**src/rtl/matrix_key_scanner.sv**
```systemverilog
// 4x4 active-low key matrix scanner: strobes columns, synchronizes and debounces
// the rows on a slow tick, and reports each confirmed key as row*4+col.
module matrix_key_scanner #(
    parameter int F_CLK          = 50000000,
    parameter int F_SCAN         = 1000,
    parameter int DEBOUNCE_TICKS = 20
) (
    input  logic       i_clk,
    input  logic       i_rst,
    input  logic [3:0] i_row,
    output logic [3:0] o_col,
    output logic [3:0] o_key,
    output logic       o_valid,
    output logic       o_pressed
);

    localparam int DIV    = F_CLK / F_SCAN;
    localparam int TICK_W = $clog2(DIV);
    localparam int CNT_W  = $clog2(DEBOUNCE_TICKS + 1);

    localparam logic [TICK_W-1:0] TICK_LAST = TICK_W'(DIV - 1);
    localparam logic [CNT_W-1:0]  CNT_DONE  = CNT_W'(DEBOUNCE_TICKS);

    localparam logic [1:0] SCAN    = 2'd0;
    localparam logic [1:0] CONFIRM = 2'd1;
    localparam logic [1:0] HELD    = 2'd2;

    logic [3:0]        row_p0;
    logic [3:0]        row_s;
    logic [TICK_W-1:0] tick_cnt;
    logic              tick;
    logic [1:0]        state;
    logic [1:0]        col;
    logic [1:0]        row_sel;
    logic [CNT_W-1:0]  cnt;
    logic [CNT_W-1:0]  cnt_inc;
    logic              any_active;
    logic              sel_active;
    logic              cnt_done;

    // Lowest active row index wins when several rows are pulled low.
    function automatic logic [1:0] lowest_active(input logic [3:0] rows);
        if (!rows[0])      return 2'd0;
        else if (!rows[1]) return 2'd1;
        else if (!rows[2]) return 2'd2;
        else               return 2'd3;
    endfunction

    function automatic logic [3:0] col_strobe(input logic [1:0] c);
        return ~(4'b0001 << c);
    endfunction

    // Stage p0 -> s: two-flop synchronizer, idles high like the pulled-up rows.
    always_ff @(posedge i_clk) begin
        if (i_rst) begin
            row_p0 <= 4'b1111;
            row_s  <= 4'b1111;
        end else begin
            row_p0 <= i_row;
            row_s  <= row_p0;
        end
    end

    always_ff @(posedge i_clk) begin
        if (i_rst) begin
            tick_cnt <= '0;
        end else if (tick) begin
            tick_cnt <= '0;
        end else begin
            tick_cnt <= tick_cnt + 1'b1;
        end
    end

    assign tick       = (tick_cnt == TICK_LAST);
    assign any_active = ~&row_s;
    assign sel_active = ~row_s[row_sel];
    assign cnt_inc    = cnt + 1'b1;
    assign cnt_done   = (cnt_inc == CNT_DONE);

    // Stage tick -> outputs: all state and outputs move only on tick cycles.
    always_ff @(posedge i_clk) begin
        if (i_rst) begin
            state     <= SCAN;
            col       <= 2'd0;
            o_col     <= 4'b1110;
            row_sel   <= 2'd0;
            cnt       <= '0;
            o_key     <= 4'd0;
            o_valid   <= 1'b0;
            o_pressed <= 1'b0;
        end else begin
            o_valid <= 1'b0;
            if (tick) begin
                case (state)
                    SCAN: begin
                        if (any_active) begin
                            row_sel <= lowest_active(row_s);
                            cnt     <= '0;
                            state   <= CONFIRM;
                        end else begin
                            col   <= col + 2'd1;
                            o_col <= col_strobe(col + 2'd1);
                        end
                    end
                    CONFIRM: begin
                        if (sel_active) begin
                            if (cnt_done) begin
                                o_key     <= {row_sel, col};
                                o_valid   <= 1'b1;
                                o_pressed <= 1'b1;
                                cnt       <= '0;
                                state     <= HELD;
                            end else begin
                                cnt <= cnt_inc;
                            end
                        end else begin
                            state <= SCAN;
                            col   <= col + 2'd1;
                            o_col <= col_strobe(col + 2'd1);
                        end
                    end
                    HELD: begin
                        // Only the latched row matters; any activity restarts the release count.
                        if (!sel_active) begin
                            if (cnt_done) begin
                                o_pressed <= 1'b0;
                                cnt       <= '0;
                                state     <= SCAN;
                                col       <= col + 2'd1;
                                o_col     <= col_strobe(col + 2'd1);
                            end else begin
                                cnt <= cnt_inc;
                            end
                        end else begin
                            cnt <= '0;
                        end
                    end
                    default: begin
                        state <= SCAN;
                        cnt   <= '0;
                    end
                endcase
            end
        end
    end

endmodule

```
**config.mk**
```make
export PLATFORM = asap7
export DESIGN_NAME = matrix_key_scanner
export DESIGN_NICKNAME = d
export VERILOG_FILES = /design/src/rtl/matrix_key_scanner.sv
export SDC_FILE = /design/constraint.sdc
export NUM_CORES = 1
export LEC_CHECK = 0
export BUFFER_PORTS_ARGS = -buffer_cell BUFx2_ASAP7_75t_R
export CAP_MARGIN = 10
export CORE_UTILIZATION = 55
export CORNER = BC
export CTS_CLUSTER_DIAMETER = 20
export DETAILED_ROUTE_END_ITERATION = 8
export PLACE_DENSITY = 0.75
export SYNTH_ARGS = -nofsm -noshare
export SYNTH_HDL_FRONTEND = slang
export SYNTH_SLANG_ARGS = --single-unit
```
**constraint.sdc**
```tcl
# times in ps, capacitances in fF
create_clock -name i_clk -period 310 [get_ports i_clk]
set_clock_uncertainty 20 [all_clocks]
set_input_delay 0 -clock i_clk [delete_from_list [all_inputs] [get_ports i_clk]]
set_output_delay 0 -clock i_clk [all_outputs]
set_load 2 [all_outputs]
```
Yosys cells after proc, flatten, opt, wreduce, memory -nomap -nowiden
Index checks and enable logic that the tools add are counted.

word-level totals
  flip-flop bits (word level) = 45
  latch bits = 0
  memory bits (writable) = 0
  memory bits (read-only) = 0
  input bits = 6
  output and inout port bits = 10
  word-level logic and storage cells = 77
  memories = 0

operators by class
  add/sub/neg operators = 3
  $mul = 0
  div/mod/pow operators = 0
  order comparisons = 1
  equality and inequality tests = 12
  shifts and indexed selects = 1
  multiplexer cells = 32
  bitwise operators = 5
  reductions and logical operators = 12

operators with widths
  operator                                                    number
  two-way mux 2 bit                                           11
  two-way mux 5 bit                                           4
  adder 16 x 1 -> 16 bit, second input constant               1
  equality test 16 bit, second input constant                 1
  two-way mux 4 bit                                           4
  case mux 5 bit (3 select lines)                             1
  inequality test 2 bit, second input constant                7
  case mux 2 bit (3 select lines)                             2
  case mux 4 bit (3 select lines)                             1
  AND reduction 6 bit                                         2
  AND reduction 4 bit                                         2
  two-way mux 1 bit                                           7
  AND reduction 3 bit                                         2
  adder 5 x 1 -> 5 bit, second input constant                 1
  equality test 5 bit, second input constant                  1
  AND reduction 5 bit                                         1
  NOT 1 bit                                                   4
  NOT 4 bit                                                   1
  OR reduction 4 bit                                          1
  << shifter 1 x 2 -> 4 bit, first input constant             1
  less-than comparator 2 x 3 -> 1 bit, second input constant  1
  inequality test 3 bit, second input constant                1
  nonzero test 3 bit                                          1
  adder 2 x 1 -> 2 bit, second input constant                 1
  other kinds (7)                                             7

Logic depth before layout (Yosys ltp)
Gate-level depths: netlist (run 1).

  depth after elaboration = 6
  mapped depth = 8

Least setup slack after synthesis (run 1)
No wires, ideal clock.

  path type = flip-flop to flip-flop
  start = register tick_cnt[3]
  end = register tick_cnt[15]
  library setup time = 14.9 ps
  arrival = 213.3 ps
  slack = 61.8 ps
  cell stages (with the launch flop) = 7
  buffers on the path = 0
  clock period less this slack = 248.2 ps
  path through = DFFHQNx1 -> OR5x2 -> OR5x2 -> OR4x1 -> OR2x2 -> XNOR2x1 -> AND2x4

between the ends
  cells in the longest elaborated chain, start to end = 2
  elaborated cells on any way between the ends = 3

RTL lines
  item                                                                            line  source
  from (decl)                                                                     30    logic [TICK_W-1:0] tick_cnt;
  from (signal assigned)                                                          70    tick_cnt <= tick_cnt + 1'b1;
  parallel branches: the longest is 2 deep, another holds adder 16 x 1 -> 16 bit  -

Parallel ways; which one is timed is not known.
A chain may end at the register's enable or synchronous reset.

Worst setup path in the final report (run 1)
  start = register tick_cnt[0]
  end = register tick_cnt[15]

The elaborated chain is that of the path after synthesis.

==> results of run 1 <==
-- synthesized netlist by cell type --
library cell / n / area share, %
AND4x1: 5 / 1.6
INVx5: 1 / 0.33
AO221x1: 3 / 1.4
NOR3x1: 1 / 0.52
NAND2x1: 22 / 6.2
AO32x1: 1 / 0.38
NOR2x1: 10 / 2.8
AO22x1: 1 / 0.42
OR5x2: 2 / 0.85
OR3x1: 13 / 3.7
AND5x1: 2 / 0.75
OR4x1: 6 / 2.0
AND3x1: 24 / 6.8
INVx1: 31 / 4.4
XNOR2x1: 1 / 0.56
AO21x1: 6 / 1.7
OR2x2: 12 / 3.4
NAND3x1: 1 / 0.52
AO33x2: 1 / 0.47
DFFHQNx1: 45 / 42
BUFx2: 10 / 2.3
AND2x4: 1 / 0.47
AOI211x1: 2 / 1.1
OA211x2: 11 / 4.1
XOR2x2: 2 / 1.0
OR2x4: 1 / 0.38
AND2x2: 9 / 2.5
OR3x2: 1 / 0.33
OA21x2: 10 / 3.3
XNOR2x2: 1 / 0.52
AO222x2: 1 / 0.56
OAI21x1: 2 / 0.75
AOI21x1: 4 / 1.5
-- worst max path at each step --
stage | cells after the start | slack [ps] | to | startpoint
2_1_floorplan | 6 | 62 | tick_cnt[15] | tick_cnt[3]
3_3_place_gp | 6 | 57 | tick_cnt[15] | tick_cnt[3]
3_5_place_dp | 6 | 56 | tick_cnt[15] | tick_cnt[3]
4_1_cts | 6 | 58 | tick_cnt[15] | tick_cnt[0]
5_1_grt | 6 | 52 | tick_cnt[15] | tick_cnt[0]
6_report | 6 | 57 | tick_cnt[15] | tick_cnt[0]
-- through the flow --
step | util [%] | cell area, sq um
2_1_floorplan | - | 31.03
3_3_place_gp | 60.84 | 33.05
3_5_place_dp | 60.84 | 33.05
4_1_cts | 65.22 | 35.43
5_1_grt | 65.22 | 35.43
6_report | 65.22 | 35.43
-- power breakdown --
part	total, uW	internal, uW	switching (uW)	leakage [uW]
Combinational	28.2	15.3	12.9	0.0152
Clock	100	33.8	66.6	0.000348
Sequential	224	221	3.16	0.00705
Total	353	270	82.6	0.0226
-- per-layer routing --
layer	vias to the layer above	share of wire (%)	global-route usage [%]
M7	-	0	0
M2	1075	43	14.97
M4	10	8.5	2.618
M6	0	0	0
M3	94	47	13.52
M5	0	1.7	2.063
M1	905	-	-
-- logic make-up (layout without fill, tap and decap cells) --
| logic type | count (synthesis) | in the layout |
|---|---|---|
| xor gates and xnor gates | 4 | 4 |
| buffers and inverters | 42 | 80 |
| DFF | 45 | 45 |
| AOI/OAI and AO/OA | 42 | 42 |
| and+or+nand+nor | 110 | 110 |
-- worst max-delay path, delay by kind of cell (launching register included) --
family	cells	cell delay, ps
flops	1	52
xor+xnor	1	10
simple gates	5	164
-- cell type report --
type,instances,area [sq um]
Sequential cell,45,13.12
Multi-Input combinational cell,156,15.72
Timing Repair Buffer,41,3.003
Tap cell,54,1.575
Inverter,32,1.458
Fill cell,285,18.90
Clock buffer,7,0.5540
-- timing repair --
item	CTS	global route
endpoints found under the setup margin	0	0
gates resized for setup	0	0
hold buffers	25	0
hold endpoints to repair	15	0
-- placed cells by master (no fill, tap or decap), drive strengths merged, types with 3 or more instances in the layout --
cell type	Yosys	layout
AND4	5	5
AO221	3	3
OR3	14	14
OA21	10	10
AOI21	4	4
OR4	6	6
AND2	10	10
AO21	6	6
OR2	13	13
DFFHQN	45	45
AND3	24	24
OA211	11	11
INV	32	32
NAND2	22	22
BUF	10	48
NOR2	10	10
-- sequential cells by signal, indices dropped and copies added (netlist names) --
signal	flops
row_s	4
o_key	4
row_p0	4
state	2
tick_cnt	16
col	2
o_col	4
cnt	5
o_valid	1
row_sel	2
o_pressed	1
==> metrics.txt, run 1 <==
status=finished, final reports clean; Worst Path Arrival=268 ps; later-pin clock latency in the skew report=slightly below 40 ps; Syn. warnings=1; CP Data Required Time=325 ps; Clock Tree Buf Depth=2; initial core utilization=about 57%; core footprint=approximately 54 sq um; worst-margin pin slew=roughly 67 ps; Worst slew margin=78.93%; mapped cell area=approximately 31 sq um; xor and xnor area share after synthesis=under 10%; first-pass GRT wire length=roughly 800 um; CTS tree=built; Layout Nets=around 290; Post-Layout Cell Count=335; Most Frequent Cell on Critical Path=OR5x2; final hold violations=0; power per cell area=between 9000 and 10,000 nW/um^2; Hold Crit Depth=1; CTS clk-pin slew, worst paths=27 ps; Setup crit end kind=flip-flop; Syn Area/Cell=around 0.13 sq um; Worst Reg-to-Reg Cells=6; post-CTS setup buffers=0; min-delay worst type=reg -> reg; post-DP HPWL=between 300 and 400 um; setup ws final=56.96 ps; Hold WS=roughly 12 ps; GRT Util Overall=under 10%; Critical Path Fanout Max=5; Worst R2R Setup Slack=57 ps; Synth-to-Final Area Change=14.19%; worst-path cell chain=OR5x2 -> OR5x2 -> OR4x1 -> OR2x2 -> XNOR2x1 -> AND2x4; Root Driver=BUFx2; leakage power=around 0.023 uW; Syn Nets=249; Hold Path Sink=row_s[0]; slowest CP cell=DFFHQNx1; post-synthesis adder-cell area fraction=0%; fin. max-slew vios=0; Netlist cell types=33; unrepaired setup endpoints after global routing=false; sequential area share after synthesis=between 40% and 50%; number of max-cap violations=0; vias=approximately 2,100; complex-gate fraction of the synthesized area=~16%; RD Place Congestion=between 0.5 and 0.6; DIE WIDTH=~9.5 um; antenna diode count=0; number of placement rows=27; startpoint type of the worst setup path=flip-flop; R2R Path Start=tick_cnt[0]; simple-gate share of the synthesized area=32.80%; WL final=461 um; maximum vdd drop=2348 uV; CTS Sinks=45; die area=90.44 sq um; 1st-pass router iterations=4; Final period util=between 80% and 90%; share of post-route cells with drive strength above 1=a little over a third; Final setup viols=0; clock period minus worst slack=roughly 250 ps; Setup CP Type=reg -> reg; IO buf count=15; max incr delay on CP=roughly 52 ps; CTS HTree Levels=2; vias in the first global route=approximately 2,000; Via-to-Cell Ratio=6.221; DRT iter0 DRCs=36; dpl cells=around 300; Post-route DRC=0; Num CTS Buffers=5; wl on M2=196 um; synthesized flop and latch total=45; M3 Wirelength=roughly 220 um; WL/cell=1.376 um; pin count of the biggest net entering global routing=15; largest family of logic cells by synthesized area=simple AND/OR/NAND/NOR gates; post-route ant nets=0; overall power=roughly 350 uW; FF-to-FF End=tick_cnt[15]; total grt overflow=0; HP Start=row_p0[0]; Die H=approximately 9.5 um; setup TNS=0 ps; f_max=slightly below 4000 MHz; dpl ws=around 56 ps; IO Pins=16; M4 WL=39 um; Mapped Cells=approximately 240
(Power assumes the default switching activity.)
==> run 2: changes to the inputs <==
--- a/config.mk
+++ b/config.mk
@@ -7,11 +7,11 @@
 export LEC_CHECK = 0
 export BUFFER_PORTS_ARGS = -buffer_cell BUFx2_ASAP7_75t_R
 export CAP_MARGIN = 10
-export CORE_UTILIZATION = 55
+export CORE_UTILIZATION = 54
 export CORNER = BC
 export CTS_CLUSTER_DIAMETER = 20
 export DETAILED_ROUTE_END_ITERATION = 8
-export PLACE_DENSITY = 0.75
+export PLACE_DENSITY = 0.77
 export SYNTH_ARGS = -nofsm -noshare
 export SYNTH_HDL_FRONTEND = slang
 export SYNTH_SLANG_ARGS = --single-unit
==> constraint.sdc (replaced) <==
# times in ps, capacitances in fF
create_clock -name i_clk -period 220 [get_ports i_clk]
set_clock_uncertainty 20 [all_clocks]
set_input_delay 0 -clock i_clk [delete_from_list [all_inputs] [get_ports i_clk]]
set_output_delay 0 -clock i_clk [all_outputs]
set_load 2 [all_outputs]
==> run 2 against run 1 <==
Net effect:
- the flow now finishes with violations (negative setup slack)
- core utilization grew 8.4 points
- die area grew 1.5%
- register-to-register slack got worse by 59 ps
- routed wire length up 22%
- non-clock buffer count rose by 42
- worst setup slack got worse by 59 ps
- via count is 14% higher
- total power is 55% higher
- global-route usage grew 1.0 points
- fmax up 14%
==> metrics.txt, run 2 (same netlist as run 1, synthesis figures left out) <==
WL/cell=~1.5 um; final hold violations=0; FF-to-FF End=tick_cnt[15]; area of the multi-input gates=16.43 sq um; Final setup viols=1; later-pin clock latency in the skew report=slightly above 40 ps; Synth-to-Final Area Change=29.75%; CTS HTree Levels=2; Layout Nets=330; HP Start=i_row[3]; WL final=approximately 560 um; Critical Path Sink=tick_cnt[15]; Num CTS Buffers=5; leakage power=0.02925 uW; antenna diode count=0; setup ws final=-1.677 ps; Seq. cell area=~13 sq um; DRT iter0 DRCs=48; GRT Util Overall=7.814%; f_max=~4500 MHz; CTS tree=built; Worst R2R Setup Slack=-2 ps; combinational share of power=a little under a tenth; share of post-route cells with drive strength above 1=a little under half; Layout fillers=275; power per cell area=around 14,000 nW/um^2; vias in the first global route=2,240; post-DP HPWL=383.6 um; IO buf count=15; R2R Path Start=tick_cnt[1]; CTS clk-pin slew, worst paths=approximately 31 ps; pin count of the biggest net entering global routing=16; Worst Path Arrival=~240 ps; Post-DP Area=between 30 and 40 sq um; failing checks=negative setup slack; maximum vdd drop=around 3800 uV; startpoint type of the worst setup path=flip-flop; vias=~2,400; Die H=around 9.6 um; Largest regs=tick_cnt: 16 flops, cnt: 5 flops; CP Data Required Time=234 ps; number of max-cap violations=0; Post-route DRC=0; cell area after layout=a little over 40 sq um; clock network fraction of total power=between 30% and 40%; worst-margin pin slew=between 40 and 50 ps; unrepaired setup endpoints after global routing=true; setup TNS=-1.677 ps; Reg with most FFs=tick_cnt; origin of the worst setup path=tick_cnt[1]; RD Place Congestion=0.5312; status=finished with violations; Reg power frac=between 50% and 60%; most frequent cells in the layout=44 x BUFx2, 44 x DFFHQNx1, 42 x BUFx3, 29 x INVx1; Critical Path Fanout Max=2; clock period minus worst slack=roughly 220 ps; Worst Reg-to-Reg Cells=6; GR Util M3=between 10% and 20%; die area=between 90 and 100 sq um; CTS Sinks=45; Clock Tree Buf Depth=2; 1st-pass router iterations=6; M2 usage=approximately 17%; IO Pins=16; post-route ant nets=0; Via-to-Cell Ratio=around 6.3; Largest register FFs=16; switching power=about 130 uW; Setup CP Type=reg -> reg; fin. max-slew vios=0; Worst slew margin=about 85%; core footprint=54.72 sq um; DIE WIDTH=roughly 9.6 um; GR peak layer=M2; switching share of power=about a quarter; Final period util=100.8%; Root Driver=BUFx2; Internal=~420 uW; first-pass GRT wire length=923 um; Setup crit end kind=flip-flop; initial core utilization=between 50% and 60%; total grt overflow=0; min-delay worst type=in -> reg; number of placement rows=27; grt M4 use=~2.5%
[run 2: changes by cell type in the layout (fill, tap and decap cells not counted), sizes merged]
cell	before	now
INV	32	33
OA21	10	11
BUF	48	90
[run 2: worst min path at each step]
stage	endpoint	depth (start not counted)	slack [ps]
after floorplan	row_p0[0]	1	-15
after global placement	row_p0[3]	2	-4
after detailed placement	row_p0[1]	2	-4
after CTS	row_p0[3]	7	8
after global routing	row_p0[0]	7	8
final	row_p0[3]	7	9
[run 2: repair_timing]
item                                    4_1_cts  5_1_grt
gates cloned                                  0        1
endpoints found under the setup margin        6       17
setup buffers                                 5        2
hold buffers                                 24        0
pin swaps                                     6        6
gates resized for setup                       1        5
endpoints found under the hold margin        45        0
[run 2: power groups by stage]
stage / sequential (uW) / clock (uW) / combinational (uW)
2_1_floorplan: 327 / 0 / 26.0
3_3_place_gp: 327 / 0 / 38.7
3_5_place_dp: 327 / 0 / 38.8
4_1_cts: 314 / 183 / 49.7
5_1_grt: 315 / 192 / 53.1
6_report: 314 / 182 / 50.9
[run 2: area by class of cell]
class | instances | area share (%)
Clock buffer | 7 | 1.775
Clock inverter | 1 | 0.2535
Inverter | 32 | 3.694
Multi-Input combinational cell | 157 | 40.82
Sequential cell | 45 | 32.63
Tap cell | 54 | 3.912
Timing Repair Buffer | 83 | 16.91
[run 2: critical path, cell delays in order (launching register included)]
cell and delay, ps:
DFFHQNx1 42, OR5x2 42, OR5x2 35, OR4x1 29
OR2x2 21, XNOR2x1 10, AND2x4 14
[run 2: metrics by stage]
step	hold WS (ps)	setup WS (ps)	cells	power [uW]	utilization, %
after CTS	8.245	-0.8995	376	547.0	72.45
after global placement	-3.947	-8.227	339	365.3	66.75
after floorplan	-15.45	-28.03	243	353.4	-
after detailed placement	-3.834	-10.40	339	365.6	66.75
after global routing	7.962	-4.945	379	560.3	73.57
final	9.351	-1.677	379	547.1	73.57
[run 2: routing by layer]
metal,share of wire [%],wire length [um],vias to the layer above
M5,1.6,9,0
M1,-,-,992
M7,0,0,-
M2,39,217,1267
M4,7.8,44,12
M6,0,0,0
M3,52,289,102
==> run 3: changes to the inputs <==
--- a/config.mk
+++ b/config.mk
@@ -7,11 +7,12 @@
 export LEC_CHECK = 0
 export BUFFER_PORTS_ARGS = -buffer_cell BUFx2_ASAP7_75t_R
 export CAP_MARGIN = 10
-export CORE_UTILIZATION = 54
+export CORE_UTILIZATION = 55
 export CORNER = BC
+export CTS_BUF_LIST = BUFx4_ASAP7_75t_R
 export CTS_CLUSTER_DIAMETER = 20
 export DETAILED_ROUTE_END_ITERATION = 8
-export PLACE_DENSITY = 0.77
+export PLACE_DENSITY = 0.78
 export SYNTH_ARGS = -nofsm -noshare
 export SYNTH_HDL_FRONTEND = slang
 export SYNTH_SLANG_ARGS = --single-unit
==> run 3 against run 2 <==
Net effect:
- the flow still finishes with violations (negative setup slack)
- critical path depth unchanged
- worst setup slack improved by 1.4 ps
- register-to-register slack about the same
- total power fell by 1.3%
==> metrics.txt, run 3 (same netlist as run 1, synthesis figures left out) <==
status=finished with violations; failing checks=negative setup slack; core footprint=around 54 sq um; top sig layer=M5; CTS HTree Levels=2; Setup CP Type=reg -> reg; RD Place Congestion=slightly above 0.5; Final setup viols=1; Worst R2R Setup Slack=-0.3 ps; DIE WIDTH=between 9 and 10 um; Post-route DRC=0; unrepaired setup endpoints after global routing=true; Hold Path Sink=row_p0[0]; fin. max-slew vios=0; Hold Crit Depth=7; share of post-route cells with drive strength above 1=a little under half; clock period minus worst slack=between 200 and 250 ps; GRT Util Overall=7.551%; CP Data Required Time=approximately 240 ps; Setup crit end kind=flip-flop; first-pass GRT wire length=~900 um; IO buf count=15; HP Start=i_row[0]; maximum vdd drop=around 3700 uV; antenna diode count=0; Worst Path Arrival=approximately 240 ps; Worst slew margin=77.28%; wl on M2=206 um; Clock Tree Buf Depth=2; Largest regs=tick_cnt: 16 flops, cnt: 5 flops; Root Driver=BUFx4; CTS tree=built; Final period util=100.1%; die area=about 90 sq um; worst-margin pin slew=72.71 ps; most frequent cells in the layout=44 x DFFHQNx1, 41 x BUFx3, 39 x BUFx2, 29 x INVx1, 23 x AND3x1; most common cell after layout, fill and taps aside=DFFHQNx1; Worst Reg-to-Reg Cells=6; number of placement rows=27; DRT iter0 DRCs=34; WL final=between 500 and 600 um; WL/cell=between 1 and 1.5 um; later-pin clock latency in the skew report=44 ps; final hold violations=0; Layout Nets=approximately 330; Reg with most FFs=tick_cnt; overall power=about 540 uW; startpoint type of the worst setup path=flip-flop; power per cell area=13,650 nW/um^2; pin count of the biggest net entering global routing=17; Via-to-Cell Ratio=between 6 and 7; Synth-to-Final Area Change=27.49%; vias in the first global route=2,192; Die H=about 9.5 um; dpl ws=-6.552 ps; setup TNS=-0.2732 ps; total grt overflow=0; vias=approximately 2,300; leakage power=between 0.02 and 0.03 uW; post-DP HPWL=roughly 380 um; M4 WL=between 30 and 40 um; post-route ant nets=0; CTS clk-pin slew, worst paths=just over 20 ps; M3 Wirelength=approximately 270 um; 1st-pass router iterations=2; CTS Sinks=45; Largest register FFs=16; Critical Path Fanout Max=2; R2R Path Start=tick_cnt[4]; Num CTS Buffers=5; IO Pins=16; setup ws final=-0.2732 ps; number of max-cap violations=0; FF-to-FF End=tick_cnt[15]; initial core utilization=between 50% and 60%; min-delay worst type=in -> reg; f_max=between 4000 and 5000 MHz
## run 3: worst max-delay path, stage by stage (launching register included)
cell	delay, ps
DFFHQNx1	40
OR5x2	41
OR5x2	40
OR4x1	28
OR2x2	20
XNOR2x1	10
AND2x4	14
## run 3: layer usage
metal  vias to the layer above  global-route usage [%]
M1                         985                       -
M2                        1220                   16.28
M7                           -                       0
M5                           0                   1.871
M6                           0                       0
M3                          95                   16.03
M4                          13                   2.343
## run 3: power by group
group | internal [uW] | switching (uW) | total (uW)
registers | 311 | 2.94 | 314
logic | 28.0 | 21.9 | 49.9
clock network | 63.8 | 112 | 176
## run 3: worst max-delay path by stage
| stage | from | end | slack, ps | cells past startpoint |
|---|---|---|---|---|
| 2_1_floorplan | tick_cnt[3] | tick_cnt[15] | -28 | 6 |
| 5_1_grt | tick_cnt[2] | o_key[3] | -4 | 7 |
| 4_1_cts | tick_cnt[4] | tick_cnt[15] | -0.5 | 6 |
| 3_3_place_gp | tick_cnt[4] | tick_cnt[10] | -4 | 7 |
| 6_report | tick_cnt[4] | tick_cnt[15] | -0.3 | 6 |
| 3_5_place_dp | tick_cnt[4] | tick_cnt[10] | -7 | 7 |
## run 3: per-stage QoR
step           hold slack, ps  utilization (%)  instances  cell area (sq um)
2_1_floorplan          -15.45                -        243              31.42
3_3_place_gp           -3.969            67.82        342              36.84
3_5_place_dp           -3.851            67.82        342              36.84
4_1_cts                 8.099            72.79        376              39.54
5_1_grt                 7.858            72.81        376              39.56
6_report                9.090            72.81        376              39.56
## run 3: area by class of cell
class                      count  area, sq um
multi-input combinational    156        16.01
inverter                      32        1.487
clock buffer                   5       0.5103
clock inverter                 3       0.2624
tap                           54        1.575
timing repair buffer          81        6.576
fill                         307        14.77
sequential                    45        13.14
## run 3: repair_timing
| item | CTS | global route |
|---|---|---|
| endpoints found under the hold margin | 28 | 0 |
| hold buffers | 24 | 0 |
| pin swaps | 2 | 3 |
| resized for setup | 0 | 1 |
| setup buffers | 2 | 0 |
| setup endpoints to repair | 2 | 14 |
